## src/rtl/pc_pkg.sv

```systemverilog
// Shared definitions for the program-counter sequencer: op encoding and strobe priority decode.
package pc_pkg;

  typedef enum logic [2:0] {OP_INC, OP_RET, OP_CALL, OP_BR, OP_JMP} pc_op_e;

  localparam int DEFAULT_W     = 4;
  localparam int DEFAULT_DEPTH = 4;
  localparam int SPW           = $clog2(DEFAULT_DEPTH + 1);

  // Several strobes may be high together; the highest-priority one is the only one acted on.
  function automatic pc_op_e decode_op(input logic jmp, input logic br,
                                       input logic call, input logic ret);
    pc_op_e op;
    op = OP_INC;
    if (jmp)       op = OP_JMP;
    else if (br)   op = OP_BR;
    else if (call) op = OP_CALL;
    else if (ret)  op = OP_RET;
    return op;
  endfunction

endpackage

```

## src/rtl/pc_seq_if.sv

```systemverilog
// Control-unit side bundle of the PC sequencer: op strobes in, fetch address and stack status out.
interface pc_seq_if #(parameter int W = 4, parameter int DEPTH = 4);

  localparam int SPW = $clog2(DEPTH + 1);

  logic           enable;
  logic           jmp;
  logic           br;
  logic           call;
  logic           ret;
  logic [W-1:0]   target;
  logic [W-1:0]   offset;
  logic [W-1:0]   count;
  logic [SPW-1:0] sp;
  logic           stk_full;
  logic           stk_empty;
  logic           err_ovf;
  logic           err_unf;

  modport master (
    output enable, jmp, br, call, ret, target, offset,
    input  count, sp, stk_full, stk_empty, err_ovf, err_unf
  );

  modport slave (
    input  enable, jmp, br, call, ret, target, offset,
    output count, sp, stk_full, stk_empty, err_ovf, err_unf
  );

endinterface

```

## src/rtl/pc_stack.sv

```systemverilog
// Return-address LIFO, DEPTH entries of W bits; push is ignored when full, pop when empty.
module pc_stack #(
  parameter int W     = 4,
  parameter int DEPTH = 4
) (
  input  logic                       clk,
  input  logic                       rst,
  input  logic                       push,
  input  logic                       pop,
  input  logic [W-1:0]               push_data,
  output logic [W-1:0]               top_data,
  output logic [$clog2(DEPTH+1)-1:0] sp,
  output logic                       full,
  output logic                       empty
);

  localparam int SPW = $clog2(DEPTH + 1);

  logic [W-1:0] mem [DEPTH];

  assign full  = (sp == SPW'(DEPTH));
  assign empty = (sp == '0);

  // Entry i is written when sp == i, so the top of stack always sits at index sp-1.
  always_ff @(posedge clk or negedge rst) begin
    if (!rst) begin
      sp <= '0;
      for (int i = 0; i < DEPTH; i++) mem[i] <= '0;
    end else if (push && !full) begin
      for (int i = 0; i < DEPTH; i++)
        if (sp == SPW'(i)) mem[i] <= push_data;
      sp <= sp + SPW'(1);
    end else if (pop && !empty) begin
      sp <= sp - SPW'(1);
    end
  end

  always_comb begin
    top_data = '0;
    for (int i = 0; i < DEPTH; i++)
      if (sp == SPW'(i + 1)) top_data = mem[i];
  end

endmodule

```

## src/rtl/pc_seq.sv

```systemverilog
// Program counter with increment, absolute jump, signed relative branch and CALL/RET stack.
module pc_seq
  import pc_pkg::*;
#(
  parameter int           W      = 4,
  parameter int           DEPTH  = 4,
  parameter logic [W-1:0] RST_PC = '0
) (
  input logic      clk,
  input logic      rst,
  pc_seq_if.slave  bus
);

  pc_op_e       op;
  logic [W-1:0] count_q;
  logic [W-1:0] count_inc;
  logic [W-1:0] top_data;
  logic         full;
  logic         empty;
  logic         push;
  logic         pop;
  logic         ovf_q;
  logic         unf_q;

  assign op        = decode_op(bus.jmp, bus.br, bus.call, bus.ret);
  assign count_inc = count_q + W'(1);
  assign push      = bus.enable && (op == OP_CALL) && !full;
  assign pop       = bus.enable && (op == OP_RET) && !empty;

  pc_stack #(.W(W), .DEPTH(DEPTH)) u_stack (
    .clk       (clk),
    .rst       (rst),
    .push      (push),
    .pop       (pop),
    .push_data (count_inc),
    .top_data  (top_data),
    .sp        (bus.sp),
    .full      (full),
    .empty     (empty)
  );

  // A call on a full stack or a ret on an empty one degrades to a plain increment and sets its sticky flag.
  always_ff @(posedge clk or negedge rst) begin
    if (!rst) begin
      count_q <= RST_PC;
      ovf_q   <= 1'b0;
      unf_q   <= 1'b0;
    end else if (bus.enable) begin
      case (op)
        OP_JMP:  count_q <= bus.target;
        OP_BR:   count_q <= count_q + bus.offset;
        OP_CALL: begin
          if (full) begin
            ovf_q   <= 1'b1;
            count_q <= count_inc;
          end else begin
            count_q <= bus.target;
          end
        end
        OP_RET: begin
          if (empty) begin
            unf_q   <= 1'b1;
            count_q <= count_inc;
          end else begin
            count_q <= top_data;
          end
        end
        default: count_q <= count_inc;
      endcase
    end
  end

  assign bus.count     = count_q;
  assign bus.stk_full  = full;
  assign bus.stk_empty = empty;
  assign bus.err_ovf   = ovf_q;
  assign bus.err_unf   = unf_q;

endmodule

```

## src/flat_wrapper.sv

```systemverilog
// flat-port wrapper written by rule: the top's interface ports become plain ports
module pc_seq_flat import pc_pkg::*;
#(
  parameter int           W      = 4,
  parameter int           DEPTH  = 4,
  parameter logic [W-1:0] RST_PC = '0
)
  (clk, rst, bus_enable, bus_jmp, bus_br, bus_call, bus_ret, bus_target, bus_offset, bus_count, bus_sp, bus_stk_full, bus_stk_empty, bus_err_ovf, bus_err_unf);
  pc_seq_if #(.W(W), .DEPTH(DEPTH)) bus_i ();
  input logic clk;
  input logic rst;
  input wire logic [$bits(bus_i.enable)-1:0] bus_enable;
  input wire logic [$bits(bus_i.jmp)-1:0] bus_jmp;
  input wire logic [$bits(bus_i.br)-1:0] bus_br;
  input wire logic [$bits(bus_i.call)-1:0] bus_call;
  input wire logic [$bits(bus_i.ret)-1:0] bus_ret;
  input wire logic [$bits(bus_i.target)-1:0] bus_target;
  input wire logic [$bits(bus_i.offset)-1:0] bus_offset;
  output wire logic [$bits(bus_i.count)-1:0] bus_count;
  output wire logic [$bits(bus_i.sp)-1:0] bus_sp;
  output wire logic [$bits(bus_i.stk_full)-1:0] bus_stk_full;
  output wire logic [$bits(bus_i.stk_empty)-1:0] bus_stk_empty;
  output wire logic [$bits(bus_i.err_ovf)-1:0] bus_err_ovf;
  output wire logic [$bits(bus_i.err_unf)-1:0] bus_err_unf;
  assign bus_i.enable = bus_enable;
  assign bus_i.jmp = bus_jmp;
  assign bus_i.br = bus_br;
  assign bus_i.call = bus_call;
  assign bus_i.ret = bus_ret;
  assign bus_i.target = bus_target;
  assign bus_i.offset = bus_offset;
  assign bus_count = bus_i.count;
  assign bus_sp = bus_i.sp;
  assign bus_stk_full = bus_i.stk_full;
  assign bus_stk_empty = bus_i.stk_empty;
  assign bus_err_ovf = bus_i.err_ovf;
  assign bus_err_unf = bus_i.err_unf;
  pc_seq #(.W(W), .DEPTH(DEPTH), .RST_PC(RST_PC)) u_core (.clk(clk), .rst(rst), .bus(bus_i));
endmodule
```

## config.mk

```make
export PLATFORM = ihp-sg13g2
export DESIGN_NAME = pc_seq_flat
export DESIGN_NICKNAME = d
export VERILOG_FILES = /design/src/rtl/pc_pkg.sv /design/src/rtl/pc_seq_if.sv /design/src/rtl/pc_stack.sv /design/src/rtl/pc_seq.sv /design/src/flat_wrapper.sv
export SDC_FILE = /design/constraint.sdc
export NUM_CORES = 1
export LEC_CHECK = 0
export BUFFER_PORTS_ARGS = -buffer_cell sg13g2_buf_2
export CELL_PAD_IN_SITES_DETAIL_PLACEMENT = 0
export CELL_PAD_IN_SITES_GLOBAL_PLACEMENT = 1
export CORE_ASPECT_RATIO = 1.25
export CORE_UTILIZATION = 35
export DETAILED_ROUTE_END_ITERATION = 12
export GPL_TIMING_DRIVEN = 0
export HOLD_SLACK_MARGIN = 0.05
export PLACE_DENSITY = 0.74
export SLEW_MARGIN = 20
export SYNTH_ARGS = -nofsm -noshare
export SYNTH_HDL_FRONTEND = slang
export SYNTH_SLANG_ARGS = --single-unit
```

## constraint.sdc

```tcl
create_clock -name clk -period 1 [get_ports clk]
set_input_delay 0.2 -clock clk [delete_from_list [all_inputs] [get_ports clk]]
set_output_delay 0.2 -clock clk [all_outputs]
set_load 0.02 [all_outputs]
```

# == Word-level counts from Yosys, hierarchy flattened ==
# Index checks and enable logic that the tools add are counted.
# op_classes
add_sub_neg,4
eq_ne,8
n_mux,13
n_reduce_logical,16
# ops
op,n
$mux W4,6
$pmux W4 S4,1
$mux W3,5
$eq A3 B2 Y1 const B,4
$reduce_and A2 Y1,4
$eq A3 B1 Y1 const B,2
$eq A3 B3 Y1 const B,2
$logic_and A1 B1 Y1,6
$reduce_and A3 Y1,2
$add A4 B1 Y4 const B,1
$add A4 B4 Y4,1
$add A3 B1 Y3 const B,1
$logic_not A3 Y1,1
$sub A3 B1 Y3 const B,1
$logic_not A1 Y1,2
$reduce_bool A2 Y1,1
$mux W1,1
# totals
reg_bits,25
in_bits,15
out_inout_bits,11
wordCells,49

# == Depth between registers and ports, before layout ==
# Gate-level depths: netlist of run 1.
# depth
word_depth,10
ltp_mapped,6
ltp_nobuf,5

# == Modules after synthesis ==
# A second synthesis of run 1 with hierarchy kept.
# hier_totals
hier_cells,158
area_unflattened_um2,2734.0
# modules_own_cells
mod,n_inst,cells_each,area_each_um2,seq_area_each_um2
pc_stack,1,84,1758.0,930.8
pc_seq,1,74,976.0,293.9

# == Least setup slack after synthesis of run 1 ==
# Ideal clock, no wire load.
# synth_path
path_type,register -> register
startpoint,reg u_core.u_stack.sp[2]
endpoint,"reg u_core.count_q[3], in the netlist u_core.bus.count[3]"
setup_time_ns,0.130
arrival_ns,1.028
required_ns,0.870
slack_ns,-0.158
path_stages_with_launch,6
path_buffers,0
synth_period_minus_slack_ns,1.158
path_cell_list,dfrbpq_1 nor2b_2 nand2_1 a221oi_1 a221oi_1 a22oi_1
# synth_via
elab_chain_cells,7
word_cells_on_any_way,12
classes_between,eq/ne: 4; mux: 7; reduce/logical: 1
# synth_lines
element,line_no,text
from (decl),pc_stack.sv:12,"output logic [$clog2(DEPTH+1)-1:0] sp,"
from (signal assigned),pc_stack.sv:32,sp <= sp + SPW'(1);
from (signal assigned),pc_stack.sv:34,sp <= sp - SPW'(1);
$eq A3 B1 Y1,pc_stack.sv:41,if (sp == SPW'(i + 1)) top_data = mem[i];
$mux W4 (4 in series),pc_stack.sv:41,
$mux W4,pc_seq.sv:61,if (empty) begin
$pmux W4 S4 *,pc_seq.sv:49,case (op)
to (signal assigned),pc_seq.sv:50,OP_JMP: count_q <= bus.target;
to (signal assigned),pc_seq.sv:51,OP_BR: count_q <= count_q + bus.offset;
to (signal assigned),pc_seq.sv:63,count_q <= count_inc;
to (decl),pc_seq.sv:15,logic [W-1:0] count_q;
# Every way passes the cells marked *; elsewhere a longest branch is shown, timed or not.
# A chain may end at the register's enable or synchronous reset.

# == Worst setup path in the final report of run 1 ==
# Same ends and word-level chain as after synthesis.

==> results by group, run 1 <==
Critical path
  – Worst endpoint data arrival time: roughly 1.2 ns
  – Max stage delay on crit path: between 0.2 and 0.25 ns
  – CP Capture Type: flop
  – Critical path peak fanout: 6
  – Setup CP Type: reg -> reg
  – CP required: 1.07 ns
  – Crit-path most repeated cell: a22oi_1
  – CP Launch Type: flop
  – Critical Path, Cell by Cell: nor2b_2 > buf_1 > a22oi_1 > a21o_1 > a221oi_1 > a22oi_1
  – Worst path slowest cell: dfrbpq_2

Yosys
  – Syn_area_per_cell: between 15 and 20 sq um
  – Seq cells post-synth: 25
  – Count of cell types in the netlist: 27
  – Seq/Total Area, Yosys: 46.0%
  – Synthesized area: 2660 sq um
  – Syn_nets: about 170
  – YS warnings: 1
  – Ys flop type: dfrbpq_1
  – Post-synthesis cell count: approximately 160

Final layout
  – # diodes: 0
  – Non-filler cells, final: roughly 240
  – Area Overhead vs Synth: 37.2%
  – Most frequent cells in the layout: buf_1 (41), buf_2 (30), dfrbpq_1 (20)
  – Final Net Count: around 260
  – Commonest non-fill, non-tap cell in the layout: buf_1
  – Final instance area: approximately 3600 sq um
  – Share of cells above drive strength 1: between 20% and 30%

Global routing
  – Largest net degree at the start of global routing: 9
  – Antenna violations before repair: 0
  – Vias in the first global route: roughly 1500
  – Tot GR Track Use: about 5.5%
  – First-pass GRT wire length: 9140 um
  – GRT overflow: 0

Power
  – Pwr dens: a little over 1000 nW/um^2
  – Max VDD drop: between 6000 and 7000 uV
  – Static Leak: roughly 250 nW
  – Overall power: ~0.0037 W

Timing
  – RSZ-0062 raised after global routing: yes
  – Tmin final: approximately 1.1 ns
  – Final Max Tran Viols: 0
  – Clock Skew: between 0.004 and 0.005 ns
  – Fin crit share: 109%
  – Fmax: between 900 and 1000 MHz
  – Final worst setup slack: -0.0890 ns
  – Final setup fails: 17
  – Rel. slew slack: between 90% and 100%
  – Endpoints failing hold: 0
  – Max-fanout violation count: 0
  – TNS Setup: -0.590 ns
  – Slew @ Worst Pin: roughly 0.25 ns

Clock network
  – Reg clk slew, reported paths: around 0.05 ns
  – Root Driver: buf_4
  – CTS tree: built
  – Clock Path Buffers: 2
  – Skew-Pair Late Insertion Delay: 0.20 ns
  – CTS Hold Buffers Added: 0
  – CTS Sinks: 25
  – TritonCTS buffer count: 5
  – H-tree Lvls: 2

Placement
  – Setup WS pre-CTS: -0.396 ns
  – Inst Count DP: 191
  – Area after DPL: between 2000 and 3000 sq um
  – Placer Congestion: just over 0.5
  – PortBufs: 25
  – DP HPWL: ~4200 um

Floorplanning
  – Die area: 15000 sq um
  – Std-Cell Rows: 25
  – Die height: between 100 and 150 um
  – Die X: 113 um
  – Top Ports: 26
  – Floorplan core area: about 7300 sq um
  – Initial Utilization: 36.4%
  – Tapcells: 0

Min path
  – Worst Hold Class: in -> reg

Route
  – DR iter-0 viols: approximately 110
  – Vias/cell: a little over 6
  – Final wirelength: slightly above 6000 um
  – Via count: around 1500
  – TritonRoute pass-1 iters: 4
  – Post-route DRC: 0
  – Post-DRT Antenna Nets: 0
  – DR WL/cell: around 25 um

Run
  – Number of max-cap violations: 0

Status
  – Status: finished with violations
  – Failing checks: negative setup slack
[registers in the layout (all words and copies together) (netlist names)]
name and flops:
u_core.bus.count 4, u_core.bus.err_unf 1, u_core.u_stack.sp 3, u_core.bus.err_ovf 1, u_core.u_stack.mem 16
[critical path, delay by kind of cell, from the launching register on]
| family | cells | cell delay, ns |
|---|---|---|
| buffers and inverters | 1 | 0.11 |
| flip-flops | 1 | 0.22 |
| AND/OR/NAND/NOR | 1 | 0.17 |
| AO/OA/AOI/OAI | 4 | 0.46 |
[cell type report]
cell class              count  area (sq um)
fillers                   430          3650
clock buffers               5          72.6
repair buffers             80           831
inverters                  13          83.5
flip-flops and latches     25          1230
clock inverters             3          16.3
multi-input cells         114          1360
plain buffers               3          56.2
[cell usage after synthesis, drive strengths merged, types with 4 or more instances]
master / n / area [sq um]
mux2: 19 / 345
nor2b: 10 / 94.3
nand3: 4 / 36.3
nand2: 16 / 116
o21ai: 10 / 90.7
buf: 4 / 38.1
nor2: 5 / 36.3
a221oi: 7 / 102
xnor2: 6 / 87.1
a21oi: 6 / 54.4
nor3: 8 / 102
a22oi: 9 / 97.6
dfrbpq: 25 / 1220
inv: 13 / 72.6
[layer usage]
| layer | GRT usage [%] | up-vias | share of wire (%) | wire length [um] |
|---|---|---|---|---|
| Metal4 | 0.282 | 0 | 6.1 | 372 |
| Metal1 | - | 745 | - | - |
| Metal3 | 8.38 | 62 | 41 | 2480 |
| Metal2 | 14.1 | 682 | 53 | 3250 |
| Metal5 | 0 | - | 0 | 0 |
[logic make-up after synthesis]
group,share of synthesized area [%]
and+or+nand+nor,17.5
buffers and inverters,4.16
AOI/OAI and AO/OA,14.4
DFF,46.0
xor gates and xnor gates,4.91
muxes,13.0
[repair_timing]
| item | 4_1_cts | 5_1_grt |
|---|---|---|
| setup buffers | 30 | 17 |
| hold endpoints to repair | 0 | 0 |
| setup endpoints to repair | 21 | 21 |
| cloned | 0 | 0 |
| resized for setup | 26 | 16 |
| pin swaps | 21 | 13 |
[worst paths after layout]
kind / startpoint / endpoint / slack [ns] / cells past startpoint
worst max-delay path: u_core.u_stack.sp[2] / u_core.bus.count[3] / -0.09 / 6
worst min-delay path: bus_enable / u_core.bus.count[3] / 0.23 / 3
worst max register to register: u_core.u_stack.sp[2] / u_core.bus.count[3] / -0.09 / 6
worst min register to register: u_core.bus.err_ovf / u_core.bus.err_ovf / 0.29 / 1
max in group asynchronous: rst / u_core.u_stack.mem[13] / 0.43 / 3
min in group asynchronous: rst / u_core.u_stack.mem[2] / 0.42 / 3
[report_power, final]
group / total [W] / internal [W] / switching, W
logic: 0.00131 / 0.000735 / 0.000579
clock network: 0.000421 / 0.000194 / 0.000226
registers: 0.00197 / 0.00183 / 0.000142
total: 0.00371 / 0.00276 / 0.000948
[stage by stage]
step	hold slack (ns)	util, %
after floorplan	0.262	-
after global placement	0.272	39.8
after detailed placement	0.277	40.8
after CTS	0.240	47.2
after global routing	0.243	50.0
final	0.234	50.0
(Power assumes the default switching activity.)
==> inputs of run 2 (changes only) <==
- CORE_ASPECT_RATIO: 1.25 -> 1.1
- CORE_UTILIZATION: 35 -> 41
- PLACE_DENSITY: 0.74 -> 0.84
- REMOVE_ABC_BUFFERS: not set -> 1
==> run 2 against run 1 <==
Net effect: the run still ends with negative setup slack unresolved; worst setup slack improved by 0.00062 ns; core utilization rose by 8.2 points; critical path depth did not move; die area fell by 11%; non-clock buffer count fell by 11; clock skew barely moved; via count fell by 3.7%; critical path type unchanged; critical endpoint is now u_core.bus.count[1]; largest cell class unchanged.
==> results by group, run 2 (same netlist as run 1, synthesis figures left out) <==
Critical path
  – CP required: 1.07 ns (about the same)
  – Setup CP Type: reg -> reg
  – R2R Setup Slk: -0.09 ns (about the same)
  – CP Capture Type: flop
  – Worst endpoint data arrival time: 1.16 ns (about the same)
  – Worst Setup SP: u_core.u_stack.sp[1]
  – FF-to-FF Start: u_core.u_stack.sp[1]
  – CP Launch Type: flop
  – Critical path peak fanout: 5 (-1)

Power
  – Overall power: 0.00358 W (-3.5%)
  – Combinational Power Share: 32.4% (-3.0 points)
  – Sw frac: 26.4% (+0.81 points)
  – Clk pwr share: 12.0% (+0.7 points)
  – Flop pwr share: 55.5% (+2.3 points)
  – Switching power: 0.000944 W (-0.44%)
  – Pint: 0.00263 W (-4.5%)
  – Static Leak: 182 nW (-28%)
  – Pwr dens: 1020 nW/um^2 (about the same)
  – Max VDD drop: 3930 uV (-43%)

Status
  – Failing checks: negative setup slack
  – Status: finished with violations

Final layout
  – Area Overhead vs Synth: 32.5%
  – Most frequent cells in the layout: buf_2 (31), buf_1 (30), dfrbpq_1 (20)
  – Largest register by flop count: u_core.u_stack.mem
  – Non-filler cells, final: 232 (-4.5%)
  – # diodes: 0 (unchanged)
  – Final instance area: 3520 sq um (-3.4%)
  – Commonest non-fill, non-tap cell in the layout: buf_2
  – Final Net Count: 246 (-4.3%)
  – Max FFs per register: 16 (unchanged)
  – Share of cells above drive strength 1: 31.5% (+2.7 points)

Placement
  – Inst Count DP: 188 (-1.6%)
  – Area after DPL: 2930 sq um (-1.8%)
  – Placer Congestion: 0.564 (+11%)
  – DP HPWL: 4260 um (+0.85%)
  – Setup WS pre-CTS: -0.453 ns (-0.0569 ns)
  – PortBufs: 25 (unchanged)

Global routing
  – Vias in the first global route: 1495 (-0.13%)
  – GRT overflow: 0 (unchanged)
  – Antenna violations before repair: 0 (unchanged)
  – First-pass GRT wire length: 9450 um (+3.3%)
  – Tot GR Track Use: 6.39% (+0.85 points)
  – Largest net degree at the start of global routing: 9 (unchanged)

Timing
  – Max-fanout violation count: 0 (unchanged)
  – Final worst setup slack: -0.0884 ns (+0.000617 ns)
  – Fmax: 919 MHz (about the same)
  – RSZ-0062 raised after global routing: yes
  – Fin crit share: 109% (about the same)
  – Endpoints failing hold: 0 (unchanged)
  – Final Max Tran Viols: 0 (unchanged)
  – Rel. slew slack: 90.5% (+0.39 points)
  – Clock Skew: 0.00450 ns (-0.000311 ns)
  – Slew @ Worst Pin: 0.238 ns (-0.00974 ns)
  – Final setup fails: 8 (-9)
  – Tmin final: 1.09 ns (-0.000617 ns)

Route
  – TritonRoute pass-1 iters: 4 (unchanged)
  – Post-DRT Antenna Nets: 0 (unchanged)
  – DR iter-0 viols: 172 (+52%)
  – Final wirelength: 6160 um (+0.95%)
  – Via count: 1434 (-3.7%)
  – DR WL/cell: 26.5 um (+5.7%)
  – Vias/cell: 6.18 (+0.87%)
  – Post-route DRC: 0 (unchanged)

Floorplanning
  – Die area: 13400 sq um (-11%)
  – Die height: 119 um (-9.8%)
  – Top Ports: 26 (unchanged)
  – Std-Cell Rows: 21 (-16%)
  – Floorplan core area: 6060 sq um (-17%)
  – Initial Utilization: 43.9% (+7.5 points)
  – Tapcells: 0 (unchanged)
  – Die X: 112 um (-1.0%)

Clock network
  – Clock Path Buffers: 2 (unchanged)
  – CTS tree: built
  – Root Driver: buf_4
  – H-tree Lvls: 2 (unchanged)
  – Reg clk slew, reported paths: 0.05 ns (about the same)
  – CTS Hold Buffers Added: 0 (unchanged)
  – CTS Sinks: 25 (unchanged)
  – TritonCTS buffer count: 5 (unchanged)
  – Skew-Pair Late Insertion Delay: 0.20 ns (about the same)

Run
  – Number of max-cap violations: 0 (unchanged)

Min path
  – Worst Hold Class: in -> async
-- run 2: per-layer routing --
metal	share of wire [%]	wire, um	vias to the layer above	global-route usage, %
Metal1	-	-	720	-
Metal2	48	2960	638	16.4
Metal3	42	2610	76	9.80
Metal4	9.6	590	0	0.181
Metal5	0	0	-	0
-- run 2: final timing paths --
path / endpoint / cells past startpoint
max: u_core.bus.count[1] / 6
min: u_core.u_stack.sp[2] / 1
max reg2reg: u_core.bus.count[1] / 6
min reg2reg: u_core.bus.err_ovf / 1
max in group asynchronous: u_core.u_stack.mem[8] / 4
min in group clk: u_core.bus.count[2] / 3
-- run 2: metrics by stage --
stage | hold slack, ns | util [%] | TNS (ns)
2_1_floorplan | 0.262 | - | -1.78
6_report | 0.215 | 58.2 | -0.444
3_3_place_gp | 0.271 | 47.0 | -5.95
3_5_place_dp | 0.277 | 48.3 | -8.28
5_1_grt | 0.204 | 58.2 | -1.69
4_1_cts | 0.204 | 54.9 | -0.243
-- run 2: power by group through the flow --
stage	Clock, W	Combinational [W]	Sequential, W
finish	0.000431	0.00116	0.00199
global route	0.000492	0.00126	0.00202
CTS	0.000438	0.00102	0.00197
detailed placement	0	0.000927	0.00198
global placement	0	0.000766	0.00205
floorplan	0	0.000550	0.00203
-- run 2: cell type report --
cell class              count  area [sq um]
fillers                   326          2530
multi-input cells         114          1380
flip-flops and latches     25          1230
repair buffers             72           740
inverters                  13          85.3
clock buffers               5          72.6
clock inverters             3          16.3
-- run 2: critical path: stages, from the launching register on --
cell	delay [ns]
dfrbpq_2	0.21
buf_2	0.13
mux2_1	0.18
a22oi_1	0.11
a21oi_1	0.14
nor4_2	0.14
a221oi_1	0.06
-- run 2: repair_timing --
| action | 4_1_cts | 5_1_grt |
|---|---|---|
| setup buffers | 24 | 16 |
| pin swaps | 16 | 16 |
| setup endpoints to repair | 31 | 33 |
| gates resized for setup | 28 | 22 |
==> inputs of run 3 (changes only) <==
- CORE_UTILIZATION: 41 -> 30
- PLACE_DENSITY: 0.84 -> 0.66
==> run 3 against run 2 <==
Net effect: the flow still finishes with violations (negative setup slack); fmax fell by 3.5%; global-route usage is 1.6 points lower; combinational power barely moved; register-to-register slack worse by 0.04 ns; hold slack improved by 0.024 ns; design area fell by 2.6%; non-clock buffer count shrank 10; first-iteration DRC count decreased by 68%; sequential share of layout area is 0.84 points higher; clock-buffer cell count stayed put; die area up 25%.
==> results by group, run 3 (same netlist as run 1, synthesis figures left out) <==
Timing
  – Slew @ Worst Pin: 0.249 ns (+0.0108 ns)
  – Final Max Tran Viols: 0 (unchanged)
  – Fmax: 887 MHz (-3.5%)
  – Clock Skew: 0.00806 ns (+0.00356 ns)
  – Final worst setup slack: -0.128 ns (-0.0393 ns)
  – Endpoints failing hold: 0 (unchanged)
  – Rel. slew slack: 90.1% (-0.43 points)
  – Fin crit share: 113% (+3.9 points)
  – RSZ-0062 raised after global routing: yes
  – Max-fanout violation count: 0 (unchanged)
  – Hold WS: 0.238 ns (+0.0238 ns)
  – Tmin final: 1.13 ns (+0.0393 ns)
  – Final setup fails: 6 (-2)

Route
  – TritonRoute pass-1 iters: 4 (unchanged)
  – Metal3 wire len: 2670 um (+2.5%)
  – Metal4 WL: 60 um (-90%)
  – Post-route DRC: 0 (unchanged)
  – Via count: 1322 (-7.8%)
  – DR iter-0 viols: 55 (-68%)
  – Vias/cell: 5.95 (-3.7%)
  – Final wirelength: 5530 um (-10%)
  – DR WL/cell: 24.9 um (-6.2%)
  – Post-DRT Antenna Nets: 0 (unchanged)
  – DRT Metal2 WL: 2800 um (-5.5%)

Final layout
  – Post-Route Utilization: 40.7% (-17 points)
  – Commonest non-fill, non-tap cell in the layout: buf_2
  – Max FFs per register: 16 (unchanged)
  – Fillers: 531 (+63%)
  – # diodes: 0 (unchanged)
  – Area Overhead vs Synth: 29.0%
  – Most frequent cells in the layout: buf_2 (30), dfrbpq_1 (22), buf_1 (21)
  – Final Net Count: 236 (-4.1%)
  – Share of cells above drive strength 1: 29.3% (-2.2 points)
  – Largest register by flop count: u_core.u_stack.mem

Critical path
  – Worst endpoint data arrival time: 1.19 ns (+0.03 ns)
  – Crit path max-delay family: buffers and inverters
  – R2R Setup Slk: -0.13 ns (-0.04 ns)
  – Worst path slowest cell: dfrbpq_2
  – FF-to-FF Start: u_core.u_stack.sp[1]
  – CP Capture Type: flop
  – Setup CP Type: reg -> reg
  – CP Launch Type: flop
  – Worst path bufs/invs: 3 (+2)
  – CP required: 1.06 ns (about the same)
  – Worst reg-to-reg path cell count: 8 (+2)
  – Worst Setup SP: u_core.u_stack.sp[1]
  – Critical path peak fanout: 4 (-1)
  – Max stage delay on crit path: 0.20 ns (about the same)
  – Critical Path, Cell by Cell: buf_8 > buf_16 > nor2b_2 > nand2_2 > a221oi_1 > buf_2 > nand2_2 > a221oi_1
  – Levels on crit path: 8 (+2)

Clock network
  – H-tree Lvls: 2 (unchanged)
  – Skew-Pair Late Insertion Delay: 0.19 ns (about the same)
  – CTS Sinks: 25 (unchanged)
  – Reg clk slew, reported paths: 0.05 ns (about the same)
  – Root Driver: buf_4
  – Clock Path Buffers: 2 (unchanged)
  – CTS tree: built
  – CTS Hold Buffers Added: 0 (unchanged)
  – TritonCTS buffer count: 5 (unchanged)

Floorplanning
  – Tapcells: 0 (unchanged)
  – Std-Cell Rows: 25 (+19%)
  – Floorplan core area: 8440 sq um (+39%)
  – Die height: 134 um (+12%)
  – Top Ports: 26 (unchanged)
  – Die X: 125 um (+12%)
  – Die area: 16700 sq um (+25%)
  – Initial Utilization: 31.5% (-12 points)

Run
  – Number of max-cap violations: 0 (unchanged)

Min path
  – Worst Hold Class: in -> reg
  – Worst Hold Depth: 3
  – Hold path startpoint: bus_target[2]

Global routing
  – Antenna violations before repair: 0 (unchanged)
  – Largest net degree at the start of global routing: 9 (unchanged)
  – Vias in the first global route: 1491 (-0.27%)
  – GRT overflow: 0 (unchanged)
  – First-pass GRT wire length: 8880 um (-6.0%)
  – Tot GR Track Use: 4.78% (-1.6 points)

Power
  – Pwr dens: 1020 nW/um^2 (+0.87%)
  – Pint: 0.00263 W (about the same)
  – Static Leak: 334 nW (+84%)
  – Max VDD drop: 4660 uV (+19%)
  – Clk pwr share: 12.0% (about the same)
  – Flop pwr share: 55.8% (+0.3 points)
  – Sw frac: 25.1% (-1.3 points)
  – Switching power: 0.000882 W (-6.6%)
  – Combinational Power Share: 32.2% (-0.2 points)

Status
  – Status: finished with violations
  – Failing checks: negative setup slack

Placement
  – Setup WS pre-CTS: -0.652 ns (-0.199 ns)
  – DP HPWL: 4120 um (-3.2%)
  – Placer Congestion: 0.519 (-8.1%)
  – PortBufs: 25 (unchanged)
[run 3: layout make-up]
| class | instances | area (sq um) | share of cell area [%] |
|---|---|---|---|
| sequential | 25 | 1230 | 35.9 |
| clock inverter | 3 | 16.3 | 0.476 |
| timing repair buffer | 62 | 679 | 19.8 |
| clock buffer | 5 | 72.6 | 2.12 |
| multi-input combinational | 114 | 1350 | 39.4 |
| inverter | 13 | 79.8 | 2.33 |
[run 3: stage by stage]
step	setup TNS (ns)	cell area (sq um)	power, W	cells
after global placement	-7.21	2850	0.00285	177
after detailed placement	-9.29	2940	0.00289	189
after global routing	-0.849	3430	0.00371	222
final	-0.560	3430	0.00352	222
after CTS	-0.338	3370	0.00348	221
after floorplan	-1.78	2620	0.00258	152
[run 3: layer usage]
metal | track usage [%] | up-vias | part of all wire, %
Metal5 | 0 | - | 0
Metal4 | 0 | 0 | 1.1
Metal3 | 8.33 | 10 | 48
Metal2 | 11.1 | 606 | 51
Metal1 | - | 706 | -
[run 3: power groups by stage]
stage | Sequential [W] | Clock [W] | Combinational, W
global route | 0.00199 | 0.000466 | 0.00125
finish | 0.00196 | 0.000422 | 0.00113
global placement | 0.00207 | 0 | 0.000779
detailed placement | 0.00197 | 0 | 0.000922
CTS | 0.00196 | 0.000428 | 0.00108
floorplan | 0.00203 | 0 | 0.000550
[run 3: final timing paths]
kind,to
worst max-delay path,u_core.bus.count[1]
worst min-delay path,u_core.bus.count[2]
worst max register to register,u_core.bus.count[1]
worst min register to register,u_core.bus.err_ovf
max in group asynchronous,u_core.u_stack.mem[13]
min in group asynchronous,u_core.u_stack.sp[0]
[run 3: what timing repair did]
| action | 4_1_cts | 5_1_grt |
|---|---|---|
| setup buffers | 25 | 3 |
| endpoints found under the hold margin | 0 | 0 |
| pin swaps | 17 | 4 |
| resized for setup | 31 | 7 |
| setup endpoints to repair | 27 | 17 |
[run 3: worst register-to-register path: stages (launching register included)]
cell and delay (ns):
dfrbpq_2 0.20, buf_8 0.08, buf_16 0.07, nor2b_2 0.08, nand2_2 0.07, a221oi_1 0.18, buf_2 0.15, nand2_2 0.05
a221oi_1 0.12
